--- src/rtl/snoop_bus_arbiter.sv ---
// snoop_bus_arbiter
//   Bus-side initiator/arbiter for the shared snoop bus of a 4-core MESI
//   system. It arbitrates core miss/upgrade requests round-robin and drives
//   one BusRd/BusRdX/Invalidate command plus Address_Com to all caches. It
//   collects snoop acknowledges and Shared responses from the other caches,
//   then pulses Done (with the aggregated Shared bit) to the owner.
//
// Ports
//   clk, rst_n            clock, asynchronous active-low reset
//   Req[i]                core i request, held until Done[i]
//   Req_type[2i+1:2i]     01 BusRd, 10 BusRdX, 11 Invalidate, 00 none
//   Req_addr[i]           core i line address (ADDR_W bits per core)
//   Snoop_ack[i]          cache i finished its snoop update
//   Snoop_shared[i]       cache i held the line valid (qualified by ack)
//   Grant                 one-hot bus owner during SNOOP
//   BusRd/BusRdX/Invalidate  bus command, at most one high
//   Address_Com           common snoop address
//   Done                  one-cycle completion pulse to the owner
//   Shared                aggregated shared response, valid with Done
//   Timeout_err           pulses with Done on a timed-out transaction
//
// Optional build macro: SNOOP_TIMEOUT_EN enables the SNOOP watchdog.
module snoop_bus_arbiter #(
  parameter int NUM_CORES     = 4,
  parameter int ADDR_W        = 32,
  parameter int SNOOP_TIMEOUT = 15
) (
  input  logic                        clk,
  input  logic                        rst_n,
  input  logic [NUM_CORES-1:0]        Req,
  input  logic [2*NUM_CORES-1:0]      Req_type,
  input  logic [NUM_CORES*ADDR_W-1:0] Req_addr,
  input  logic [NUM_CORES-1:0]        Snoop_ack,
  input  logic [NUM_CORES-1:0]        Snoop_shared,
  output logic [NUM_CORES-1:0]        Grant,
  output logic                        BusRd,
  output logic                        BusRdX,
  output logic                        Invalidate,
  output logic [ADDR_W-1:0]           Address_Com,
  output logic [NUM_CORES-1:0]        Done,
  output logic                        Shared,
  output logic                        Timeout_err
);

  localparam int unsigned NC    = NUM_CORES;
  localparam int          IDX_W = (NUM_CORES > 1) ? $clog2(NUM_CORES) : 1;

  typedef enum logic [1:0] {
    ST_IDLE     = 2'd0,
    ST_SNOOP    = 2'd1,
    ST_COMPLETE = 2'd2
  } state_t;

  state_t                 state_q;
  logic [IDX_W-1:0]       ptr_q;
  logic [NUM_CORES-1:0]   grant_q;
  logic [NUM_CORES-1:0]   done_q;
  logic [NUM_CORES-1:0]   ack_seen_q;
  logic [NUM_CORES-1:0]   shared_seen_q;
  logic                   busrd_q;
  logic                   busrdx_q;
  logic                   inv_q;
  logic                   shared_q;
  logic [ADDR_W-1:0]      addr_q;

  logic [NUM_CORES-1:0]   elig;
  logic [NUM_CORES-1:0]   qual_ack;
  logic [NUM_CORES-1:0]   ack_seen_d;
  logic [NUM_CORES-1:0]   shared_seen_d;
  logic [IDX_W-1:0]       pick_d;
  logic                   pick_valid;
  logic [1:0]             pick_type;
  logic [ADDR_W-1:0]      pick_addr;
  logic                   acks_done;
  logic                   tmo_hit;

  always_comb begin
    elig = '0;
    for (int unsigned i = 0; i < NC; i++) begin
      elig[i] = Req[i] & (|Req_type[2*i +: 2]);
    end
  end

  // Round-robin scan starting just after the last owner.
  always_comb begin
    int unsigned idx;
    idx        = 0;
    pick_valid = 1'b0;
    pick_d     = ptr_q;
    for (int unsigned k = 1; k <= NC; k++) begin
      idx = (32'(ptr_q) + k) % NC;
      if (!pick_valid && elig[IDX_W'(idx)]) begin
        pick_valid = 1'b1;
        pick_d     = IDX_W'(idx);
      end
    end
  end

  assign pick_type = Req_type[{pick_d, 1'b0} +: 2];
  assign pick_addr = Req_addr[ADDR_W*pick_d +: ADDR_W];

  // Grant doubles as the owner mask: the owner's own ack/shared never count.
  assign qual_ack      = Snoop_ack & ~grant_q;
  assign ack_seen_d    = ack_seen_q | qual_ack;
  assign shared_seen_d = shared_seen_q | (Snoop_shared & qual_ack);
  assign acks_done     = &(ack_seen_d | grant_q);

`ifdef SNOOP_TIMEOUT_EN
  localparam int CNT_RAW = $clog2(SNOOP_TIMEOUT + 1);
  localparam int CNT_W   = (CNT_RAW < 4) ? 4 : CNT_RAW;
  logic [CNT_W-1:0] cnt_q;
  logic             tmo_err_q;
  // cnt_q is 0 in the first SNOOP cycle, so the forced completion lands
  // SNOOP_TIMEOUT cycles after SNOOP entry.
  assign tmo_hit     = (cnt_q == CNT_W'(SNOOP_TIMEOUT - 1));
  assign Timeout_err = tmo_err_q;
`else
  assign tmo_hit     = 1'b0;
  assign Timeout_err = 1'b0;
`endif

  always_ff @(posedge clk or negedge rst_n) begin
    if (!rst_n) begin
      state_q       <= ST_IDLE;
      ptr_q         <= IDX_W'(NUM_CORES - 1);
      grant_q       <= '0;
      done_q        <= '0;
      ack_seen_q    <= '0;
      shared_seen_q <= '0;
      busrd_q       <= 1'b0;
      busrdx_q      <= 1'b0;
      inv_q         <= 1'b0;
      shared_q      <= 1'b0;
      addr_q        <= '0;
`ifdef SNOOP_TIMEOUT_EN
      cnt_q         <= '0;
      tmo_err_q     <= 1'b0;
`endif
    end else begin
      case (state_q)
        ST_IDLE: begin
          if (pick_valid) begin
            ptr_q    <= pick_d;
            grant_q  <= NUM_CORES'(1) << pick_d;
            busrd_q  <= (pick_type == 2'b01);
            busrdx_q <= (pick_type == 2'b10);
            inv_q    <= (pick_type == 2'b11);
            addr_q   <= pick_addr;
            state_q  <= ST_SNOOP;
`ifdef SNOOP_TIMEOUT_EN
            cnt_q    <= '0;
`endif
          end
        end
        ST_SNOOP: begin
          ack_seen_q    <= ack_seen_d;
          shared_seen_q <= shared_seen_d;
          if (acks_done || tmo_hit) begin
            grant_q  <= '0;
            busrd_q  <= 1'b0;
            busrdx_q <= 1'b0;
            inv_q    <= 1'b0;
            done_q   <= grant_q;
            shared_q <= busrd_q & (|shared_seen_d);
            state_q  <= ST_COMPLETE;
`ifdef SNOOP_TIMEOUT_EN
            tmo_err_q <= ~acks_done;
`endif
          end else begin
`ifdef SNOOP_TIMEOUT_EN
            cnt_q <= cnt_q + 1'b1;
`endif
          end
        end
        ST_COMPLETE: begin
          done_q        <= '0;
          shared_q      <= 1'b0;
          ack_seen_q    <= '0;
          shared_seen_q <= '0;
          state_q       <= ST_IDLE;
`ifdef SNOOP_TIMEOUT_EN
          tmo_err_q     <= 1'b0;
`endif
        end
        default: state_q <= ST_IDLE;
      endcase
    end
  end

  assign Grant       = grant_q;
  assign BusRd       = busrd_q;
  assign BusRdX      = busrdx_q;
  assign Invalidate  = inv_q;
  assign Address_Com = addr_q;
  assign Done        = done_q;
  assign Shared      = shared_q;

endmodule

--- config.mk ---
export PLATFORM = ihp-sg13g2
export DESIGN_NAME = snoop_bus_arbiter
export DESIGN_NICKNAME = d
export VERILOG_FILES = /design/src/rtl/snoop_bus_arbiter.sv
export SDC_FILE = /design/constraint.sdc
export NUM_CORES = 1
export LEC_CHECK = 0
export BUFFER_PORTS_ARGS = -buffer_cell sg13g2_buf_4
export CAP_MARGIN = 20
export CORE_UTILIZATION = 54
export CTS_CLUSTER_DIAMETER = 200
export CTS_CLUSTER_SIZE = 6
export DETAILED_ROUTE_END_ITERATION = 6
export PLACE_DENSITY = 0.87
export SLEW_MARGIN = 25
export SYNTH_ARGS = -nofsm -noshare
export SYNTH_HDL_FRONTEND = slang
export SYNTH_SLANG_ARGS = --single-unit
--- constraint.sdc ---
create_clock -name clk -period 3.7 [get_ports clk]
set_clock_uncertainty 0.1 [all_clocks]
set_input_delay 0.37 -clock clk [delete_from_list [all_inputs] [get_ports clk]]
set_output_delay 0.37 -clock clk [all_outputs]
set_load 0.03 [all_outputs]
--- ihp-sg13g2_excerpts/config.mk ---
# Excerpt of ihp-sg13g2/config.mk
# A value set with ?= is a default, which the design's own settings replace.
export DONT_USE_CELLS += \
sg13g2_lgcp_1 \
sg13g2_sighold \
sg13g2_slgcp_1 \
sg13g2_dfrbp_2
export MIN_ROUTING_LAYER    ?= Metal2
export MAX_ROUTING_LAYER    ?= Metal5
--- ihp-sg13g2_excerpts/tech.lef ---
# Excerpt of ihp-sg13g2/lef/sg13g2_tech.lef
LAYER Metal1
  TYPE ROUTING ;
  DIRECTION HORIZONTAL ;
  PITCH 0.42 ;
  WIDTH 0.16 ;
END Metal1
LAYER Metal2
  TYPE ROUTING ;
  DIRECTION VERTICAL ;
  PITCH 0.48 ;
  WIDTH 0.20 ;
END Metal2
LAYER Metal3
  TYPE ROUTING ;
  DIRECTION HORIZONTAL ;
  PITCH 0.42 ;
  WIDTH 0.20 ;
END Metal3
LAYER Metal4
  TYPE ROUTING ;
  DIRECTION VERTICAL ;
  PITCH 0.48 ;
  WIDTH 0.20 ;
END Metal4
LAYER Metal5
  TYPE ROUTING ;
  DIRECTION HORIZONTAL ;
  PITCH 0.42 ;
  WIDTH 0.20 ;
END Metal5
# Excerpt of ihp-sg13g2/lef/sg13g2_stdcell.lef
SITE CoreSite
  CLASS CORE ;
  SIZE 0.48 BY 3.78 ;
END CoreSite
--- ihp-sg13g2_excerpts/setRC.tcl ---
# Excerpt of ihp-sg13g2/setRC.tcl
# kohm/um and pF/um, for estimates until the routed wires are extracted.
set_layer_rc -layer Metal2 -resistance 2.53519E-03 -capacitance 1.69121E-04
set_layer_rc -layer Metal3 -resistance 1.54329E-03 -capacitance 1.82832E-04
set_layer_rc -layer Metal4 -resistance 6.31424E-04 -capacitance 1.66454E-04
set_layer_rc -layer Metal5 -resistance 6.84051E-04 -capacitance 8.57431E-05
set_wire_rc -signal -resistance 2.07259E-03 -capacitance 1.73072E-04
set_wire_rc -clock -resistance 2.48603E-03 -capacitance 1.44812E-04
--- ihp-sg13g2_excerpts/cells.lib ---
/* Parts of the Liberty data used for synthesis and timing (excerpt, values as in the source). It
   holds, for a selection of cell families, the type with the most instances after synthesis. It
   also covers part of the worst setup path after synthesis. Delay tables are given for some arcs of
   that path, cut to the rows and columns near its slews and loads. Of an arc's conditions, only
   those that set its delay on the path are kept. The other tables are samples, cut to their first
   index points. Other cells, attributes and tables are omitted. */
/* ihp-sg13g2/lib/sg13g2_stdcell_typ_1p20V_25C.lib */
library (sg13g2_stdcell_typ_1p20V_25C) {
  delay_model : table_lookup;
  capacitive_load_unit (1,pf);
  leakage_power_unit : "1pW";
  time_unit : "1ns";
  voltage_unit : "1V";
  nom_temperature : 25;
  nom_voltage : 1.2;
  operating_conditions (sg13g2_stdcell_typ_1p20V_25C) {
    process : 1;
    temperature : 25;
    voltage : 1.2;
  }
  lu_table_template (TIMING_DELAY_7x7ds1) {
    variable_1 : input_net_transition;
    variable_2 : total_output_net_capacitance;
  }
  power_lut_template (passive_POWER_7x1ds1) {
    variable_1 : input_transition_time;
  }
  cell (sg13g2_a21oi_1) {
    area : 9.072;
    cell_leakage_power : 114.477;
    pin (Y) {
      direction : "output";
      function : "!((A1*A2)+B1)";
      max_capacitance : 0.3;
    }
    pin (A1) {
      direction : "input";
      capacitance : 0.00301392;
      rise_capacitance : 0.00298592;
      fall_capacitance : 0.00304192;
    }
    pin (A2) {
      direction : "input";
      capacitance : 0.00304949;
      rise_capacitance : 0.00309582;
      fall_capacitance : 0.00300316;
    }
    pin (B1) {
      direction : "input";
      capacitance : 0.00287829;
      rise_capacitance : 0.0029488;
      fall_capacitance : 0.00280779;
    }
  }
  cell (sg13g2_a221oi_1) {
    area : 14.5152;
    pin (Y) {
      direction : "output";
      function : "!((A1*A2)+(B1*B2)+C1)";
      max_capacitance : 0.3;
      timing () {
        related_pin : "B1";
        timing_sense : negative_unate;
        timing_type : combinational;
        when : "(A1 * !A2 * B2 * !C1)";
        cell_fall (TIMING_DELAY_7x7ds1) {
          index_1 ("0.0186, 0.0966");
          index_2 ("0.001, 0.0234, 0.039");
          values ( \
            "0.0456987, 0.140543, 0.204977", \
            "0.0772352, 0.182867, 0.247744" \
          );
        }
      }
    }
    pin (A1) {
      direction : "input";
      capacitance : 0.00296655;
      rise_capacitance : 0.00294125;
      fall_capacitance : 0.00299185;
    }
    pin (A2) {
      direction : "input";
      capacitance : 0.00300247;
      rise_capacitance : 0.00305076;
      fall_capacitance : 0.00295419;
    }
    pin (B1) {
      direction : "input";
      capacitance : 0.00292453;
      rise_capacitance : 0.00291621;
      fall_capacitance : 0.00293285;
    }
    pin (B2) {
      direction : "input";
      capacitance : 0.00302059;
      rise_capacitance : 0.00308525;
      fall_capacitance : 0.00295594;
    }
    pin (C1) {
      direction : "input";
      capacitance : 0.0028559;
      rise_capacitance : 0.00293337;
      fall_capacitance : 0.00277843;
    }
  }
  cell (sg13g2_a22oi_1) {
    area : 10.8486;
    pin (Y) {
      direction : "output";
      function : "!((A1*A2)+(B1*B2))";
      max_capacitance : 0.3;
      timing () {
        related_pin : "B1";
        timing_sense : negative_unate;
        timing_type : combinational;
        when : "(A1 * !A2)";
        cell_rise (TIMING_DELAY_7x7ds1) {
          index_1 ("0.0186, 0.0966");
          index_2 ("0.001, 0.0234, 0.039");
          values ( \
            "0.0570122, 0.189285, 0.279486", \
            "0.0875936, 0.225227, 0.315707" \
          );
        }
      }
    }
    pin (A1) {
      direction : "input";
      capacitance : 0.00310361;
      rise_capacitance : 0.00308057;
      fall_capacitance : 0.00312665;
    }
    pin (A2) {
      direction : "input";
      capacitance : 0.00309569;
      rise_capacitance : 0.00314706;
      fall_capacitance : 0.00304433;
    }
    pin (B1) {
      direction : "input";
      capacitance : 0.00303787;
      rise_capacitance : 0.00317505;
      fall_capacitance : 0.0029007;
    }
    pin (B2) {
      direction : "input";
      capacitance : 0.00301539;
      rise_capacitance : 0.00307879;
      fall_capacitance : 0.002952;
    }
  }
  cell (sg13g2_and4_2) {
    area : 16.3296;
    pin (X) {
      direction : "output";
      function : "(A*B*C*D)";
      max_capacitance : 0.6;
      timing () {
        related_pin : "C";
        timing_sense : positive_unate;
        timing_type : combinational;
        cell_rise (TIMING_DELAY_7x7ds1) {
          index_1 ("0.0186, 0.0966");
          index_2 ("0.001, 0.0468");
          values ( \
            "0.164102, 0.26281", \
            "0.193103, 0.292539" \
          );
        }
      }
    }
    pin (A) {
      direction : "input";
      capacitance : 0.00237367;
      rise_capacitance : 0.00236495;
      fall_capacitance : 0.0023824;
    }
    pin (B) {
      direction : "input";
      capacitance : 0.00249258;
      rise_capacitance : 0.00253172;
      fall_capacitance : 0.00245345;
    }
    pin (C) {
      direction : "input";
      capacitance : 0.00249039;
      rise_capacitance : 0.00253879;
      fall_capacitance : 0.00244199;
    }
    pin (D) {
      direction : "input";
      capacitance : 0.0024971;
      rise_capacitance : 0.00255491;
      fall_capacitance : 0.00243929;
    }
  }
  cell (sg13g2_buf_16) {
    area : 45.36;
    pin (X) {
      direction : "output";
      function : "A";
      max_capacitance : 4.8;
      timing () {
        related_pin : "A";
        timing_sense : positive_unate;
        timing_type : combinational;
        cell_rise (TIMING_DELAY_7x7ds1) {
          index_1 ("0.0186, 0.0966, 0.174");
          index_2 ("0.001, 0.3744");
          values ( \
            "0.0559696, 0.129942", \
            "0.09361, 0.168776", \
            "0.118026, 0.195208" \
          );
        }
      }
    }
    pin (A) {
      direction : "input";
      capacitance : 0.0170499;
      rise_capacitance : 0.0173358;
      fall_capacitance : 0.016764;
    }
  }
  cell (sg13g2_buf_8) {
    area : 23.5872;
    pin (X) {
      direction : "output";
      function : "A";
      max_capacitance : 2.4;
      timing () {
        related_pin : "A";
        timing_sense : positive_unate;
        timing_type : combinational;
        cell_rise (TIMING_DELAY_7x7ds1) {
          index_1 ("0.0186, 0.0966, 0.174, 0.3294");
          index_2 ("0.001, 0.1872, 0.312");
          values ( \
            "0.0558704, 0.128711, 0.172578", \
            "0.0936785, 0.167695, 0.211413", \
            "0.118276, 0.194256, 0.23788", \
            "0.153844, 0.234287, 0.277558" \
          );
        }
      }
    }
    pin (A) {
      direction : "input";
      capacitance : 0.00856578;
      rise_capacitance : 0.00870885;
      fall_capacitance : 0.00842272;
    }
  }
  cell (sg13g2_dfrbpq_1) {
    area : 48.9888;
    cell_leakage_power : 510.516;
    pin (Q) {
      direction : "output";
      function : "IQ";
      max_capacitance : 0.3;
    }
    pin (CLK) {
      direction : "input";
      capacitance : 0.00276968;
      rise_capacitance : 0.00296935;
      fall_capacitance : 0.00253673;
      internal_power () {
        rise_power (passive_POWER_7x1ds1) {
          index_1 ("0.0186, 0.0966, 0.174");
          values ( \
            "0.0110468, 0.0106605, 0.0106869" \
          );
        }
      }
    }
    pin (D) {
      direction : "input";
      capacitance : 0.00141962;
      rise_capacitance : 0.00140953;
      fall_capacitance : 0.00142972;
    }
    pin (RESET_B) {
      direction : "input";
      capacitance : 0.00508666;
      rise_capacitance : 0.00509659;
      fall_capacitance : 0.00507838;
    }
    ff (IQ,IQN) {
      clear : "RESET_B'";
      clocked_on : "CLK";
      next_state : "D";
    }
  }
  cell (sg13g2_inv_1) {
    area : 5.4432;
    cell_leakage_power : 63.0032;
    pin (Y) {
      direction : "output";
      function : "!(A)";
      max_capacitance : 0.3;
    }
    pin (A) {
      direction : "input";
      capacitance : 0.00286745;
      rise_capacitance : 0.0029192;
      fall_capacitance : 0.00281571;
    }
  }
  cell (sg13g2_o21ai_1) {
    area : 9.072;
    cell_leakage_power : 126.64;
    pin (Y) {
      direction : "output";
      function : "!((A1+A2)*B1)";
      max_capacitance : 0.3;
      timing () {
        related_pin : "A1";
        timing_sense : negative_unate;
        timing_type : combinational;
        cell_rise (TIMING_DELAY_7x7ds1) {
          index_1 ("0.0186, 0.0966");
          index_2 ("0.001, 0.0234");
          values ( \
            "0.0668415, 0.223627", \
            "0.0953483, 0.256032" \
          );
        }
      }
    }
    pin (A1) {
      direction : "input";
      capacitance : 0.00337155;
      rise_capacitance : 0.00346418;
      fall_capacitance : 0.00327892;
    }
    pin (A2) {
      direction : "input";
      capacitance : 0.0033406;
      rise_capacitance : 0.00352754;
      fall_capacitance : 0.00315366;
    }
    pin (B1) {
      direction : "input";
      capacitance : 0.00320963;
      rise_capacitance : 0.00329962;
      fall_capacitance : 0.00311964;
    }
  }
  cell (sg13g2_or2_1) {
    area : 9.072;
    pin (X) {
      direction : "output";
      function : "(A+B)";
      max_capacitance : 0.3;
      timing () {
        related_pin : "A";
        timing_sense : positive_unate;
        timing_type : combinational;
        cell_rise (TIMING_DELAY_7x7ds1) {
          index_1 ("0.0186, 0.0966");
          index_2 ("0.001, 0.0234, 0.039");
          values ( \
            "0.0563667, 0.122341, 0.165774", \
            "0.0935304, 0.160028, 0.203514" \
          );
        }
      }
    }
    pin (A) {
      direction : "input";
      capacitance : 0.00246875;
      rise_capacitance : 0.0024593;
      fall_capacitance : 0.00247819;
    }
    pin (B) {
      direction : "input";
      capacitance : 0.00229712;
      rise_capacitance : 0.00234896;
      fall_capacitance : 0.00224527;
    }
  }
}
==> The excerpt's cells in the synthesized netlist <==
{ "synth_cell_usage": {"columns": ["cell", "n", "total_area_um2"], "rows": [
  ["inv_1", 71, 386.5],
  ["o21ai_1", 59, 535.2],
  ["dfrbpq_1", 56, 2743.4],
  ["a21oi_1", 41, 372.0],
  ["a22oi_1", 37, 401.4],
  ["a221oi_1", 36, 522.5],
  ["buf_8", 9, 212.3],
  ["buf_16", 6, 272.2],
  ["or2_1", 5, 45.4],
  ["and4_2", 1, 16.3],
  ["types not in the excerpt (24)", 174, 1816.2],
  ["total", 495, 7323.3]
]} }

==> Worst setup path after synthesis, arc by arc <==
No wires, ideal clock.
{ "synth_launch": {"path_kind": "input -> register", "port_arrival_ns": 0.3700} }
{ "synth_path_arcs": {"columns": ["cell", "arc", "edge_in_out", "in_slew_ns", "load_cap_pF", "arc_delay_ns"], "rows": [
  ["o21ai_1", "A1 to Y", "fall to rise", 0.0000, 0.0171, 0.1720],
  ["buf_8", "A to X", "rise to rise", 0.2008, 0.0328, 0.1375],
  ["and4_2", "C to X", "rise to rise", 0.0379, 0.0087, 0.1879],
  ["or2_1", "A to X", "rise to rise", 0.0530, 0.0087, 0.0956],
  ["buf_8", "A to X", "rise to rise", 0.0472, 0.0549, 0.0909],
  ["buf_16", "A to X", "rise to rise", 0.0415, 0.0294, 0.0727],
  ["a221oi_1", "B1 to Y", "rise to fall", 0.0224, 0.0029, 0.0553],
  ["a22oi_1", "B1 to Y", "fall to rise", 0.0645, 0.0014, 0.0775]
]} }
{ "synth_capture": {"t_arrival_ns": 1.2594, "t_required_ns": 3.4716, "setup_slack_ns": 2.2122} }

==> flow_metrics.env <==
export IMPL_rows=30
export IMPL_vdd_drop_max_mv=4.06
export IMPL_synth_area_leader_cell="dfrbpq_1"
export IMPL_ant_nets=0
export IMPL_drt_pass1_iter_count=4
export IMPL_worstPathMaxFanout=8
export IMPL_n_fill_cell=586
export IMPL_layout_drive_gt1_share_pct=29.7
export IMPL_syn_avg_cell_area_um2=14.8
export IMPL_io_buffer_count=193
export IMPL_hold_buffers=0
export IMPL_synth_compound_area_share_pct=26.6
export IMPL_min_delay_start="Done[2]"
export IMPL_cts_sinks=56
export IMPL_power_frac_clock_pct=7.0
export IMPL_yosys_area_share_xor_xnor_pct=0
export IMPL_core_area_um2=13200
export IMPL_track_usage_pct=12.0
export IMPL_viasPerCell=6.44
export IMPL_startpoint_type="input port"
export IMPL_post_route_drc_count=0
export IMPL_power_frac_comb_pct=49.6
export IMPL_min_path_type="flop to flop"
export IMPL_fmax_mhz=474
export IMPL_synth_distinct_cells=34
export IMPL_synthesis_area_um2=7320
export IMPL_initial_core_util_pct=55.6
export IMPL_totalNegativeSetupSlack_ns=0
export IMPL_final_common_cell="buf_4"
export IMPL_synth_simple_area_share_pct=19.0
export IMPL_synthTopCellsByArea="dfrbpq_1 37%, o21ai_1 7.3%, a221oi_1 7.1%"
export IMPL_rsz0062_at_grt="false"
export IMPL_cp_end_kind="flop"
export IMPL_dp_slack_ns=1.37
export IMPL_cts_buffers_inserted=9
export IMPL_multiInputGateArea_um2=3370
export IMPL_stdcell_area_um2=9880
export IMPL_tightest_slew_ns=0.327
export IMPL_cts_tree="done"
export IMPL_fin_util_pct=75.0
export IMPL_grt_first_pass_wirelength_um=31900
export IMPL_ys_warn_count=1
export IMPL_grt_max_degree=9
export IMPL_synthMuxAreaShare_pct=0.496
export IMPL_pwr_share_seq_pct=43.4
export IMPL_die_width_um=151
export IMPL_routed_wl_um=20800
export IMPL_area_growth_syn_to_layout_pct=34.9
export IMPL_post_cts_repair_setup_buffers=0
export IMPL_overflow=0
export IMPL_first_iter_violations=434
export IMPL_wire_per_inst_um=29.3
export IMPL_r2r_start="ptr_q[1]"
export IMPL_status="completed"
export IMPL_period_minus_slack_ns=2.11
export IMPL_h_tree_depth=3
export IMPL_synth_seq_cells=56
export IMPL_p_int_mw=1.93
export IMPL_critPathKind="input port to flop"
export IMPL_p_sw_share_pct=37.1
export IMPL_fin_nets=862
export IMPL_r2r_end="Address_Com[14]"
export IMPL_p_switching_mw=1.14
export IMPL_hpwl_um=18100
export IMPL_whs_path_depth=2
export IMPL_clk_latency_ns=0.23
export IMPL_hold_violations=0
export IMPL_period_share_pct=57.1
export IMPL_ys_seq_area_share_pct=37.5
export IMPL_leakage_nw=291
export IMPL_r2r_slack_ns=1.66
export IMPL_drv_cap=0
export IMPL_rr_worst_depth=10
export IMPL_cp_required_ns=3.71
export IMPL_drv_fanout=0
export IMPL_die_area_um2=22900
export IMPL_synth_comb_area_leader="compound AO/OA/AOI/OAI gates"
export IMPL_path_clk_slew_ns=0.06
export IMPL_power_density_nw_per_um2=311
export IMPL_min_to="Done[2]"
export IMPL_regArea_um2=2740
export IMPL_layout_common_cells="202 x buf_4, 71 x inv_1, 60 x buf_1, 59 x o21ai_1, 56 x dfrbpq_1"
export IMPL_grt_pass1_vias=4636
export IMPL_dpl_instance_area_um2=9750
export IMPL_netlist_instances=495
export IMPL_cts_root_buf="buf_4"
export IMPL_clk_path_buf_depth=2
export IMPL_n_tap_cell=0
export IMPL_yosysTopAreaCellShare_pct=37.5
export IMPL_whs_ns=0.205
export IMPL_post_cts_resized=0
export IMPL_place_congestion=0.623
export IMPL_antenna_found_initial=0
export IMPL_fp_dieH_um=151
export IMPL_layout_setup_ws_ns=1.59
export IMPL_finalSetupViolations=0
export IMPL_final_max_slew_viol_count=0
export IMPL_synth_nets=645
export IMPL_cp_data_arrival_time_ns=2.12
export IMPL_antenna_cells=0
export IMPL_slew_headroom_pct=87.0
export IMPL_vias=4573
export IMPL_ios=195
## worst max-delay path: stages
cell and delay (ns):
buf_4 0.06, o21ai_1 0.25, buf_1 0.18, and4_1 0.20, nand2b_1 0.16, buf_1 0.16
buf_1 0.17, buf_1 0.19, buf_1 0.19, a221oi_1 0.07, a22oi_1 0.10
## per-layer routing
layer   GRT usage [%]  up-vias  routed length (µm)  part of all wire [%]
Metal2           30.2     2110               10400                    50
Metal3           18.5      221                9230                    44
Metal1              -     2242                   -                     -
Metal5              0        -                   0                     0
Metal4          0.651        0                1190                   5.7
## flip-flops by register name (all words and copies together), names as in the netlist
| signal | count |
|---|---|
| Grant | 4 |
| ptr_q | 2 |
| state_q | 2 |
| Address_Com | 32 |
| Done | 4 |
| Invalidate | 1 |
| Shared | 1 |
| ack_seen_q | 4 |
| shared_seen_q | 4 |
| BusRdX | 1 |
| BusRd | 1 |
## per-stage QoR
step | power, mW | instances
after floorplan | 2.42 | 495
after global placement | 2.80 | 701
after detailed placement | 2.85 | 701
after CTS | 3.06 | 710
after global routing | 3.25 | 710
final | 3.07 | 710
## power by group through the flow
stage	clock network [mW]	logic [mW]	registers (mW)
after floorplan	0	0.923	1.49
after global placement	0	1.46	1.34
after detailed placement	0	1.51	1.34
after CTS	0.217	1.51	1.33
after global routing	0.238	1.66	1.36
final	0.214	1.52	1.33
## cell usage after synthesis
| library cell | number |
|---|---|
| a21o_1 | 8 |
| a21oi_1 | 41 |
| a21oi_2 | 1 |
| a221oi_1 | 36 |
| a22oi_1 | 37 |
| and2_1 | 15 |
| and3_1 | 31 |
| and4_1 | 5 |
| and4_2 | 1 |
| buf_1 | 6 |
| buf_16 | 6 |
| buf_2 | 17 |
| buf_4 | 9 |
| buf_8 | 9 |
| dfrbpq_1 | 56 |
| inv_1 | 71 |
| mux2_1 | 2 |
| nand2_1 | 24 |
| nand2_2 | 1 |
| nand2b_1 | 3 |
| nand3_1 | 7 |
| nand3b_1 | 3 |
| nand4_1 | 3 |
| nor2_1 | 10 |
| nor2_2 | 1 |
| nor2b_1 | 9 |
| nor2b_2 | 2 |
| nor3_1 | 7 |
| nor3_2 | 1 |
| nor4_1 | 6 |
| nor4_2 | 2 |
| o21ai_1 | 59 |
| or2_1 | 5 |
| tielo | 1 |
## worst max-delay path by stage
stage / from / endpoint / slack [ns] / cells after the start
2_1_floorplan: Req_type[7] / Address_Com[22] / 2.21 / 8
3_5_place_dp: Req_type[1] / Address_Com[8] / 1.37 / 11
3_3_place_gp: Req_type[1] / Address_Com[11] / 1.50 / 11
5_1_grt: Req_type[4] / Address_Com[8] / 1.44 / 11
4_1_cts: Req_type[1] / Address_Com[8] / 1.62 / 11
6_report: Req_type[1] / Address_Com[8] / 1.59 / 11
## final cells by class
cell class / count / area share, %
clock buffer: 9 / 1.32
timing repair buffer: 253 / 32.8
inverter: 71 / 3.91
tie: 1 / 0.0735
multi-input combinational: 320 / 34.2
sequential: 56 / 27.8
## logic make-up (layout without fill, tap and decap cells)
| family | Yosys count | in the layout |
|---|---|---|
| simple gates | 136 | 136 |
| mux | 2 | 2 |
| compound gates | 182 | 182 |
| other cells | 1 | 1 |
| flops | 56 | 56 |
| buf+inv | 118 | 333 |
(Power assumes the default switching activity.)
